## config.mk

```make
export PLATFORM = ihp-sg13g2
export DESIGN_NAME = fifo_rd_skid
export DESIGN_NICKNAME = d
export VERILOG_FILES = /design/src/rtl/fifo_rd_skid_pkg.sv /design/src/rtl/fifo_rd_skid.sv
export SDC_FILE = /design/constraint.sdc
export NUM_CORES = 1
export LEC_CHECK = 0
export ABC_CLOCK_PERIOD_IN_PS = 1400
export BUFFER_PORTS_ARGS = -buffer_cell sg13g2_buf_2
export CAP_MARGIN = 25
export CORE_MARGIN = 30
export CORE_UTILIZATION = 48
export DETAILED_ROUTE_END_ITERATION = 10
export GPL_ROUTABILITY_DRIVEN = 0
export HOLD_SLACK_MARGIN = 0.08
export PLACE_DENSITY = 0.7
export SLEW_MARGIN = 10
export SYNTH_ARGS = -nofsm -noshare
export SYNTH_HDL_FRONTEND = slang
export SYNTH_SLANG_ARGS = --single-unit
```

## constraint.sdc

```tcl
create_clock -name clkHI -period 1.4 [get_ports clkHI]
set_input_delay 0.28 -clock clkHI [delete_from_list [all_inputs] [get_ports clkHI]]
set_output_delay 0.28 -clock clkHI [all_outputs]
set_load 0.05 [all_outputs]
```

## src/rtl/fifo_rd_skid_pkg.sv

```systemverilog
// Shared constants for the FIFO read-side skid buffer: FSM encoding and tagged-word layout.
package fifo_rd_skid_pkg;

  localparam int DATA_W  = 32;
  localparam int TAG_BIT = 32;

  localparam logic [1:0] ST_RUN   = 2'd0;
  localparam logic [1:0] ST_FLUSH = 2'd1;
  localparam logic [1:0] ST_HOLD  = 2'd2;

  typedef logic [DATA_W-1:0] word_t;

endpackage

```

## src/rtl/fifo_rd_skid.sv

```systemverilog
// Skid buffer between an upstream FIFO read port and the fetch stage; a word is visible one cycle after capture.
// Registered stop rises one entry early, so one in-flight word still fits; flush discards everything, then holds stop.
module fifo_rd_skid
  import fifo_rd_skid_pkg::*;
#(
  parameter int DEPTH   = 4,
  parameter int HOLDcyc = 3
) (
  input  logic              clkHI,
  input  logic              rst,
  input  logic [DATA_W:0]   inData,
  output logic              stop,
  input  logic              flush,
  output logic [DATA_W-1:0] outData,
  output logic              outValid,
  input  logic              outReady,
  output logic [15:0]       wordCnt,
  output logic              overflow
);

  localparam int PW = (DEPTH > 1) ? $clog2(DEPTH) : 1;
  localparam int CW = $clog2(DEPTH + 1);
  localparam logic [CW-1:0] FULL_LVL   = CW'(DEPTH);
  localparam logic [CW-1:0] ALMOST_LVL = CW'(DEPTH - 1);
  localparam logic [3:0]    HOLD_LD    = 4'(HOLDcyc);

  logic [1:0]    state, state_nxt;
  logic [3:0]    hold_cnt, hold_nxt;
  logic [PW-1:0] wr_ptr, rd_ptr;
  logic [CW-1:0] count, count_nxt;
  word_t         mem [DEPTH];

  logic in_vld, run, pop, push_req, push, drop, clear;

  assign in_vld   = inData[TAG_BIT];
  assign run      = (state == ST_RUN);
  assign outValid = (count != '0) && run;
  assign outData  = mem[rd_ptr];
  assign pop      = outValid && outReady;
  // A flush taken in RUN wins over any same-cycle push; the pop still completes.
  assign clear    = (run && flush) || (state == ST_FLUSH);
  assign push_req = in_vld && run && !flush;
  assign push     = push_req && ((count != FULL_LVL) || pop);
  assign drop     = push_req && (count == FULL_LVL) && !pop;

  always_comb begin
    state_nxt = state;
    hold_nxt  = hold_cnt;
    case (state)
      ST_RUN: begin
        if (flush) state_nxt = ST_FLUSH;
      end
      ST_FLUSH: begin
        state_nxt = ST_HOLD;
        hold_nxt  = HOLD_LD;
      end
      ST_HOLD: begin
        if (flush) begin
          hold_nxt = HOLD_LD;
        end else if (hold_cnt <= 4'd1) begin
          state_nxt = ST_RUN;
        end else begin
          hold_nxt = hold_cnt - 4'd1;
        end
      end
      default: state_nxt = ST_RUN;
    endcase
  end

  always_comb begin
    count_nxt = count;
    if (clear) begin
      count_nxt = '0;
    end else if (push && !pop) begin
      count_nxt = count + CW'(1);
    end else if (pop && !push) begin
      count_nxt = count - CW'(1);
    end
  end

  always_ff @(posedge clkHI or negedge rst) begin
    if (!rst) begin
      state    <= ST_RUN;
      hold_cnt <= '0;
      wr_ptr   <= '0;
      rd_ptr   <= '0;
      count    <= '0;
      stop     <= 1'b1;
      wordCnt  <= '0;
      overflow <= 1'b0;
    end else begin
      state    <= state_nxt;
      hold_cnt <= hold_nxt;
      count    <= count_nxt;
      stop     <= (count_nxt >= ALMOST_LVL) || (state_nxt != ST_RUN);
      if (pop) wordCnt <= wordCnt + 16'd1;
      if (clear) begin
        wr_ptr   <= '0;
        rd_ptr   <= '0;
        overflow <= 1'b0;
      end else begin
        if (push) wr_ptr <= wr_ptr + PW'(1);
        if (pop)  rd_ptr <= rd_ptr + PW'(1);
        if (drop) overflow <= 1'b1;
      end
    end
  end

  // Storage is deliberately left out of reset.
  always_ff @(posedge clkHI) begin
    if (push) mem[wr_ptr] <= inData[DATA_W-1:0];
  end

endmodule

```

==> results of run 1 <==
## final timing paths
path / start / to / slack, ns
max: rd_ptr[0] / outData[21] / -0.02
min: inData[0] / mem[3][0] / 0.12
max reg2reg: count[2] / mem[2][6] / 0.11
min reg2reg: wordCnt[0] / wordCnt[0] / 0.28
max in group asynchronous: rst / wordCnt[14] / 0.82
min in group asynchronous: rst / wordCnt[4] / 0.14
## registers in the layout, indices dropped and copies added, names as in the netlist
register and flops:
stop 1, hold_cnt 4, wordCnt 16, count 3
mem 128, rd_ptr 2, overflow 1, state 2
wr_ptr 2
## cells by family (layout without fill, tap and decap cells)
kind of cell | count (synthesis) | count (layout)
multiplexers | 162 | 162
buffers and inverters | 36 | 194
XOR/XNOR | 20 | 20
flip-flops | 159 | 159
AND/OR/NAND/NOR | 76 | 76
other | 1 | 128
AO/OA/AOI/OAI | 20 | 20
## power breakdown
part	switching [uW]	internal, uW
sequential	585	8300
clock	1480	3390
combinational	2570	2900
## repair_timing
item,CTS,global route
setup buffers,5,1
hold buffers,0,0
setup endpoints to repair,29,32
pin swaps,0,0
gates resized for setup,44,9
## worst max-delay path: cells and delay by family, from the launching register on
kind                   cells  cell delay (ns)
muxes                      1             0.27
DFF                        1             0.20
buffers and inverters      3             0.31
## Yosys cell counts (6+ instances only)
master,instances,area [um2]
sg13g2_buf_1,8,58.06
sg13g2_o21ai_1,11,99.79
sg13g2_dfrbpq_1,159,7789
sg13g2_mux4_1,32,1219
sg13g2_nand2_1,16,116.1
sg13g2_mux2_1,130,2359
sg13g2_xor2_1,7,101.6
sg13g2_buf_4,8,116.1
sg13g2_xnor2_1,13,188.7
sg13g2_nand3_1,7,63.50
sg13g2_nor2_1,18,130.6
sg13g2_a21oi_1,6,54.43
## metrics by stage
step	setup TNS, ns	total power [uW]	setup slack (ns)
global route	-1.263	19940	-0.08251
floorplan	0	12540	0.1055
global placement	0	13670	0.05017
detailed placement	0	13800	0.03244
CTS	-0.3621	19270	-0.05303
finish	-0.04942	19220	-0.02399
## cell type report
cell class,instances,area [um2]
fill,1237,10030
sequential,159,7795
multi-input combinational,278,4768
timing repair buffer,139,1776
clock buffer,49,1504
tie,128,929.0
inverter,5,27.22
clock inverter,1,5.443
## layer usage
layer   part of all wire  GRT usage  vias up
Metal5                 0          0        -
Metal4            0.0075          0        0
Metal3              0.42    0.09365       31
Metal2              0.57     0.1542     1996
Metal1                 -          -     2337
==> impl.org, run 1 <==
** Status
- The flow ran to the end, but the final reports show violations.
- The final reports fail on max-fanout violations, negative setup slack.

** Critical path
- Critical Path Fanout Max :: 6
- Most numerous cell on the critical path :: sg13g2_buf_8
- Measured in cells, the most critical reg-to-reg path has a length of 7.
- Data on the critical path is required at its endpoint by around 1.1 ns.
- Critical Setup Path Class :: reg -> out
- On the critical path, the stage with the largest delay is an instance of sg13g2_mux4_1.
- The largest single stage delay on the critical path is 0.27 ns.
- Nature of the critical path endpoint :: output pin
- Startpoint class of the critical path :: register
- Data on the critical path arrives at its endpoint at 1.14 ns.
- Critical Path, Cell by Cell :: buf_8, buf_8, mux4_1, buf_8

** Pwr
- Summed over all cells, the static leakage comes to 0.7684 uW.
- VDD sags by at most 9.438 mV.
- Power Dens Cells :: 1144 nW/um2

** STA
- The final-report max-slew violation count came to 0.
- Max_slew headroom :: 0.8810
- Across all hold checks on the routed design, the worst slack comes to 0.1232 ns.
- Post-layout min period :: 1.424 ns
- Setup repair after global routing missed its margin :: true
- Final number of hold-violating endpoints :: 0
- Slew @ Worst Pin :: ~0.30 ns
- Dividing the final minimum period by the clock period gives 1.017.
- Highest Clock Rate :: 0.7023 GHz
- On the final layout, the worst clock skew is 0.004583 ns.
- After layout, the worst setup slack is -0.02399 ns.
- Max-fanout violation count :: 1
- Final number of setup-violating endpoints :: 5

** Global routing
- Wire length of the first global-routing pass :: 34.73 mm
- Entering global routing, the biggest net connects 17 pins.
- After global routing the overflow that remains totals 0.
- The number of global-route vias before repair came to 4,890.
- For this run, the total global-route usage over all layers was measured as 0.06037.
- Initial antenna violation count :: 0

** Floorplanning
- Core Footprint :: 26,840 um2
- Die Outline Area :: roughly 50,000 um2
- For this configuration, the core starts out at a cell density of 0.4898.
- In this run the horizontal extent of the chip is 225.5 um.
- I/O pin total :: between 80 and 90
- Number of rows created at floorplan :: between 40 and 50
- Number of well taps :: 0
- DIE HEIGHT :: 225.5 um

** Final layout
- Final core area utilization :: 0.6261
- At the end of the flow, the number of nets in the layout was 797.
- Share of final-layout standard cells stronger than drive strength 1 :: 0.2372
- Leading cell type in the layout, fill and taps excluded :: sg13g2_dfrbpq_1
- The top cell types in the final layout, fill and taps aside, are 156 x sg13g2_dfrbpq_1, 130 x sg13g2_mux2_1, 128 x sg13g2_tiehi.
- Finished Cell Area :: 16,810 um2
- Antenna Cells :: 0
- Excluding fillers, the count of instances in the completed layout stands at 759.
- Compared with the post-synthesis result, the final layout area differs by 27.84%.

** Clock network
- Clk sink count :: around 160
- Max H-tree Level :: 5
- After clock tree synthesis, the clock-pin slew on the worst setup and hold paths is 0.03 ns.
- The tree is rooted in a sg13g2_buf_8.
- The clock passes through at most 3 buffers.
- Worst skew pair latency :: 0.37 ns
- TritonCTS clock tree :: done
- Buffers inserted during clock tree synthesis total 49.

** Route
- The first routing iteration left 137 violations.
- Summed over all nets, wire length on Metal4 after detailed routing comes to ~170 um.
- After detailed routing, the wire length on Metal2 is approximately 13 mm.
- The routed design uses around 10 mm of Metal3 wire.
- After detailed routing, the average wire length per cell comes to 30.22 um.
- Final antenna-violating net count :: 0
- In the routed design, unresolved DRC markers number 0.
- Via density :: ~5.7
- After detailed routing, the total wire length is 22.94 mm.
- Across all layers, the routed design uses between 4,000 and 5,000 vias.
- Before antenna repair, the detailed router went through 4 iterations.

** Logic synthesis
- The most used flip-flop cell after synthesis is sg13g2_dfrbpq_1.
- The mapped netlist covers 13,150 um2.
- Yosys Warn Count :: 1
- Compound-gate portion of the synthesized area :: 0.01421
- Sequential share of the synthesized area :: 0.5926
- Of the total synthesized cell area, the portion taken by XOR and XNOR cells is 0.02208.
- Number of standard cells after synthesis :: 474
- Yosys reg bits :: 159
- Share of synthesized cell area in and, or, nand and nor gates :: 0.05342
- The average instance in the mapped netlist occupies 27.73 um2.
- After synthesis, the netlist uses 34 different library cells.
- Multiplexer share of the synthesized area :: 0.2722
- By area, the combinational part of the netlist is dominated by multiplexers.

** Place
- The HPWL after detailed placement is between 15 and 20 mm.
- IO buf count :: 87
- # placed instances :: 703
- The placed instances occupy a cell area of 14,850 um2.

** Run
- Across the run, the number of max-cap violations was 0.

** Min path
- The worst hold path passes through 2 cells.
- Class of the tightest hold or removal check :: in -> reg
Note: power is estimated with default switching activity, not from simulation.
==> inputs of run 2 (changes only) <==
--- a/config.mk
+++ b/config.mk
@@ -5,6 +5,7 @@
 export SDC_FILE = /design/constraint.sdc
 export NUM_CORES = 1
 export LEC_CHECK = 0
+export ABC_AREA = 1
 export ABC_CLOCK_PERIOD_IN_PS = 1400
 export BUFFER_PORTS_ARGS = -buffer_cell sg13g2_buf_2
 export CAP_MARGIN = 25
@@ -13,7 +14,7 @@
 export DETAILED_ROUTE_END_ITERATION = 10
 export GPL_ROUTABILITY_DRIVEN = 0
 export HOLD_SLACK_MARGIN = 0.08
-export PLACE_DENSITY = 0.7
+export PLACE_DENSITY = 0.8
 export SLEW_MARGIN = 10
 export SYNTH_ARGS = -nofsm -noshare
 export SYNTH_HDL_FRONTEND = slang
==> run 2 against run 1 <==
Effect of this change:
- the run still ends with max-fanout violations, negative setup slack unresolved
- flip-flop and latch count is the same
- die area shrank 1.2%
- worst setup slack lost 0.047 ns
- routed wire length grew 17%
- synthesized cell count grew 66%
- utilization grew 6.3 points
- combinational power grew 13%
- clock power grew 0.8%
- register-to-register slack lost 0.02 ns
- highest routed layer unchanged
==> impl.org, run 2 <==
** Status
- Result of the run: complete, but fails checks (unchanged).
- Failing checks: max-fanout violations, negative setup slack (unchanged).

** Logic synthesis
- Yosys reg bits :: 159 (unchanged)
- Number of distinct library cells after synthesis :: 24 (was 34)
- Number of standard cells after synthesis :: 787 (was 474)
- The netlist area before placement was 12,930 um2 (was 13,150 um2).
- Top cells by area, synth :: sg13g2_dfrbpq_1 60%, sg13g2_nand2_1 12%, sg13g2_o21ai_1 9.8%, sg13g2_a21oi_1 5.2%, sg13g2_buf_1 2.8% (was sg13g2_dfrbpq_1 59%, sg13g2_mux2_1 18%, sg13g2_mux4_1 9.3%, sg13g2_buf_16 1.7%, sg13g2_xnor2_1 1.4%)
- The share of Yosys cell area claimed by the top area cell type was 0.6023 (was 0.5926).
- Mean post-synth cell area :: 16.43 um2 (was 27.73 um2)
- Library cell with the highest instance count after synthesis :: sg13g2_nand2_1 (was sg13g2_dfrbpq_1)
- Top FF cell, synth :: sg13g2_dfrbpq_1 (unchanged)
- Cell type contributing the most total cell area after synthesis :: sg13g2_dfrbpq_1 (unchanged)
- Sequential share of the synthesized area :: 0.6023 (was 0.5926)
- List of most frequent post-synthesis cells :: 208 x sg13g2_nand2_1, 159 x sg13g2_dfrbpq_1, 140 x sg13g2_o21ai_1 (was 159 x sg13g2_dfrbpq_1, 130 x sg13g2_mux2_1, 32 x sg13g2_mux4_1)
- The number of warnings printed during yosys synthesis is 1 (unchanged).

** Clock network
- The hold-fix buffer count after cts is 0 (unchanged).
- The cell at the root of the clock tree is sg13g2_buf_8 (unchanged).
- The number of buffers created by CTS came to 49 (unchanged).
- The clock insertion delay at the later pin of the skew report is 0.37 ns (about the same).
- Worst-case clock buffer depth :: 3 (unchanged)
- Post-CTS clock slew at the launch and capture registers of the worst setup and hold paths :: 0.03 ns (about the same)
- The CTS tree was done (unchanged).
- The number of clock sinks came to 159 (unchanged).
- The deepest level of the CTS H-tree came to 5 (unchanged).

** Final layout
- Largest registers in the final layout :: mem: 128 flops, wordCnt: 16 flops, hold_cnt: 4 flops (unchanged)
- The count of filler cells inserted in the layout came to 1,189 (was 1,237).
- Antenna Cells :: 0 (unchanged)
- Most frequent cells in the layout :: 176 x sg13g2_nand2_1, 149 x sg13g2_dfrbpq_1, 140 x sg13g2_o21ai_1 (was 156 x sg13g2_dfrbpq_1, 130 x sg13g2_mux2_1, 128 x sg13g2_tiehi)
- Share of final-layout standard cells stronger than drive strength 1 :: 0.2676 (was 0.2372)
- Finished Cell Area :: 18,340 um2 (was 16,810 um2)
- Final instance count without filler cells :: 1,106 (was 759)
- The flip-flop count of the largest register after layout came to 128 (unchanged).
- Final net count :: 1,144 (was 797)
- The most common cell after layout, fill and taps aside is sg13g2_nand2_1 (was sg13g2_dfrbpq_1).
- Biggest register :: mem (unchanged)
- Area added between synthesis and finish :: 41.81% (was 27.84%)

** STA
- Slack of the critical path :: -0.07106 ns (was -0.02399 ns)
- Final number of hold-violating endpoints :: 0 (unchanged)
- The worst-case headroom to the max-slew limit came to 0.8927 (was 0.8810).
- The final critical path time including I/O delays and setup came to 1.471 ns (was 1.424 ns).
- Slew @ Worst Pin :: 0.2691 ns (was 0.2983 ns)
- The total of endpoints with negative setup slack in the final report was 25 (was 5).
- Highest Clock Rate :: 0.6798 GHz (was 0.7023 GHz)
- The ratio of final minimum period to clock period came to 1.051 (was 1.017).
- The final-report max-slew violation count is 0 (unchanged).
- Max-fanout violation count :: 1 (unchanged)
- Setup repair after global routing missed its margin :: true (unchanged)
- Total Neg Setup Slack :: -0.6326 ns (was -0.04942 ns)
- Worst Skew :: 0.006798 ns (was 0.004583 ns)

** Critical path
- The arrival time of the worst setup path came to 1.19 ns (was 1.14 ns).
- The required time reported for the critical path endpoint is 1.12 ns (about the same).
- The element type at the critical path start is a register (unchanged).
- The critical setup path kind is reg -> out (unchanged).
- The critical-path maximum fanout was 8 (was 6).
- The start point of the critical path is rd_ptr[0] (unchanged).
- The reg-to-reg critical path startpoint is state[1] (was count[2]).
- Nature of the critical path endpoint :: output pin (unchanged)
- The register-to-register path setup slack is 0.09 ns (was 0.11 ns).

** Place
- The post-detailed-placement cell area is 15,200 um2 (was 14,850 um2).
- The quantity of I/O buffers inserted on ports is 87 (unchanged).
- Worst-case setup slack after placement :: -0.02210 ns (was 0.03244 ns)
- The post-placement cell count is 1,043 (was 703).
- The sum of net half-perimeters after detailed placement came to 18.94 mm (was 17.16 mm).

** Route
- Final antenna-violating net count :: 0 (unchanged)
- The final routed wirelength across all metal layers was 26.90 mm (was 22.94 mm).
- The number of DRC markers after the initial detailed-route iteration came to 322 (was 137).
- The number of remaining DRC errors is 0 (unchanged).
- The detail-routed via count per cell was 5.581 (was 5.750).
- Detailed Routing Iterations Pass 1 :: 4 (unchanged)
- The detailed-route via count came to 6,173 (was 4,364).
- The per-cell routed wire length was 24.32 um (was 30.22 um).

** Floorplanning
- I/O pin total :: 88 (unchanged)
- Starting density of the core :: 0.4861 (was 0.4898)
- Number of well taps :: 0 (unchanged)
- The row count was 43 (unchanged).
- The core outline area was 26,600 um2 (was 26,840 um2).
- The height of the die was 224.1 um (was 225.5 um).
- X dimension of the die :: 224.1 um (was 225.5 um)
- The total die area is 50,240 um2 (was 50,840 um2).

** Run
- The max-cap violation count was 0 (unchanged).

** Global routing
- The number of global-route vias before repair was 6,220 (was 4,890).
- Initial antenna violation count :: 0 (unchanged)
- Maximum number of pins on one net before global-route repair :: 17 (unchanged)
- Wire length of the first global-routing pass :: 40.65 mm (was 34.73 mm)
- GRT Util Overall :: 0.06868 (was 0.06037)
- The final global-route overflow total was 0 (unchanged).

** Min path
- The type of the most critical hold path is in -> async (was in -> reg).

** Pwr
- Power Dens Cells :: 1078 nW/um2 (was 1144 nW/um2)
- Worst voltage drop across the vdd grid :: 11.32 mV (was 9.438 mV)
- The leakage power total came to 0.6839 uW (was 0.7684 uW).
run 2: cell type report:
cell class | instances | area, um2 | share of cell area
Clock buffer | 49 | 1504 | 0.08201
Clock inverter | 1 | 5.443 | 0.0002968
Inverter | 62 | 350.2 | 0.01909
Multi-Input combinational cell | 513 | 4716 | 0.2571
Sequential cell | 159 | 7807 | 0.4257
Tie cell | 128 | 929.0 | 0.05065
Timing Repair Buffer | 194 | 3028 | 0.1651
run 2: report_power, final:
group / switching [uW] / internal, uW / total [uW]
registers: 566 / 8100 / 8670
logic: 3270 / 2920 / 6190
clock network: 1520 / 3390 / 4910
run 2: cell families after synthesis:
logic type,Yosys count,share of synthesized area
compound gates,248,0.1788
flops,159,0.6023
xor+xnor,12,0.01347
simple gates,253,0.1489
other cells,1,0.0005612
buf+inv,114,0.05598
run 2: path summary, 6_finish.rpt:
kind                                     to  depth (start not counted)
worst max-delay path            outData[12]                          5
worst min-delay path             wordCnt[6]                          1
worst max register to register  wordCnt[12]                          8
worst min register to register  hold_cnt[3]                          2
max in group asynchronous       hold_cnt[0]                          2
min in group clkHI               mem[1][27]                          3
run 2: repair_timing:
item	CTS	global route
cloned	0	0
setup buffers	4	9
pin swaps	25	39
endpoints found under the hold margin	0	0
endpoints found under the setup margin	41	160
resized for setup	151	88
run 2: layer usage:
metal / global-route usage / vias up / wire length [um]
Metal1: - / 3259 / -
Metal2: 0.1721 / 2805 / 14860
Metal3: 0.1092 / 109 / 11520
Metal4: 0 / 0 / 515
Metal5: 0 / - / 0
run 2: per-stage QoR:
step           hold WS, ns    util  total power (uW)
5_1_grt            0.08869  0.6894             20540
3_3_place_gp        0.2641  0.5712             12740
2_1_floorplan       0.2491       -             11370
4_1_cts            0.09752  0.6672             19280
3_5_place_dp        0.2664  0.5712             12870
6_report            0.1185  0.6894             19760
run 2: worst max-delay path, stage by stage (launching register included):
cell and delay (ns):
sg13g2_dfrbpq_2 0.24, sg13g2_buf_8 0.13, sg13g2_buf_8 0.09, sg13g2_a21oi_1 0.07, sg13g2_a22oi_1 0.16, sg13g2_buf_8 0.14
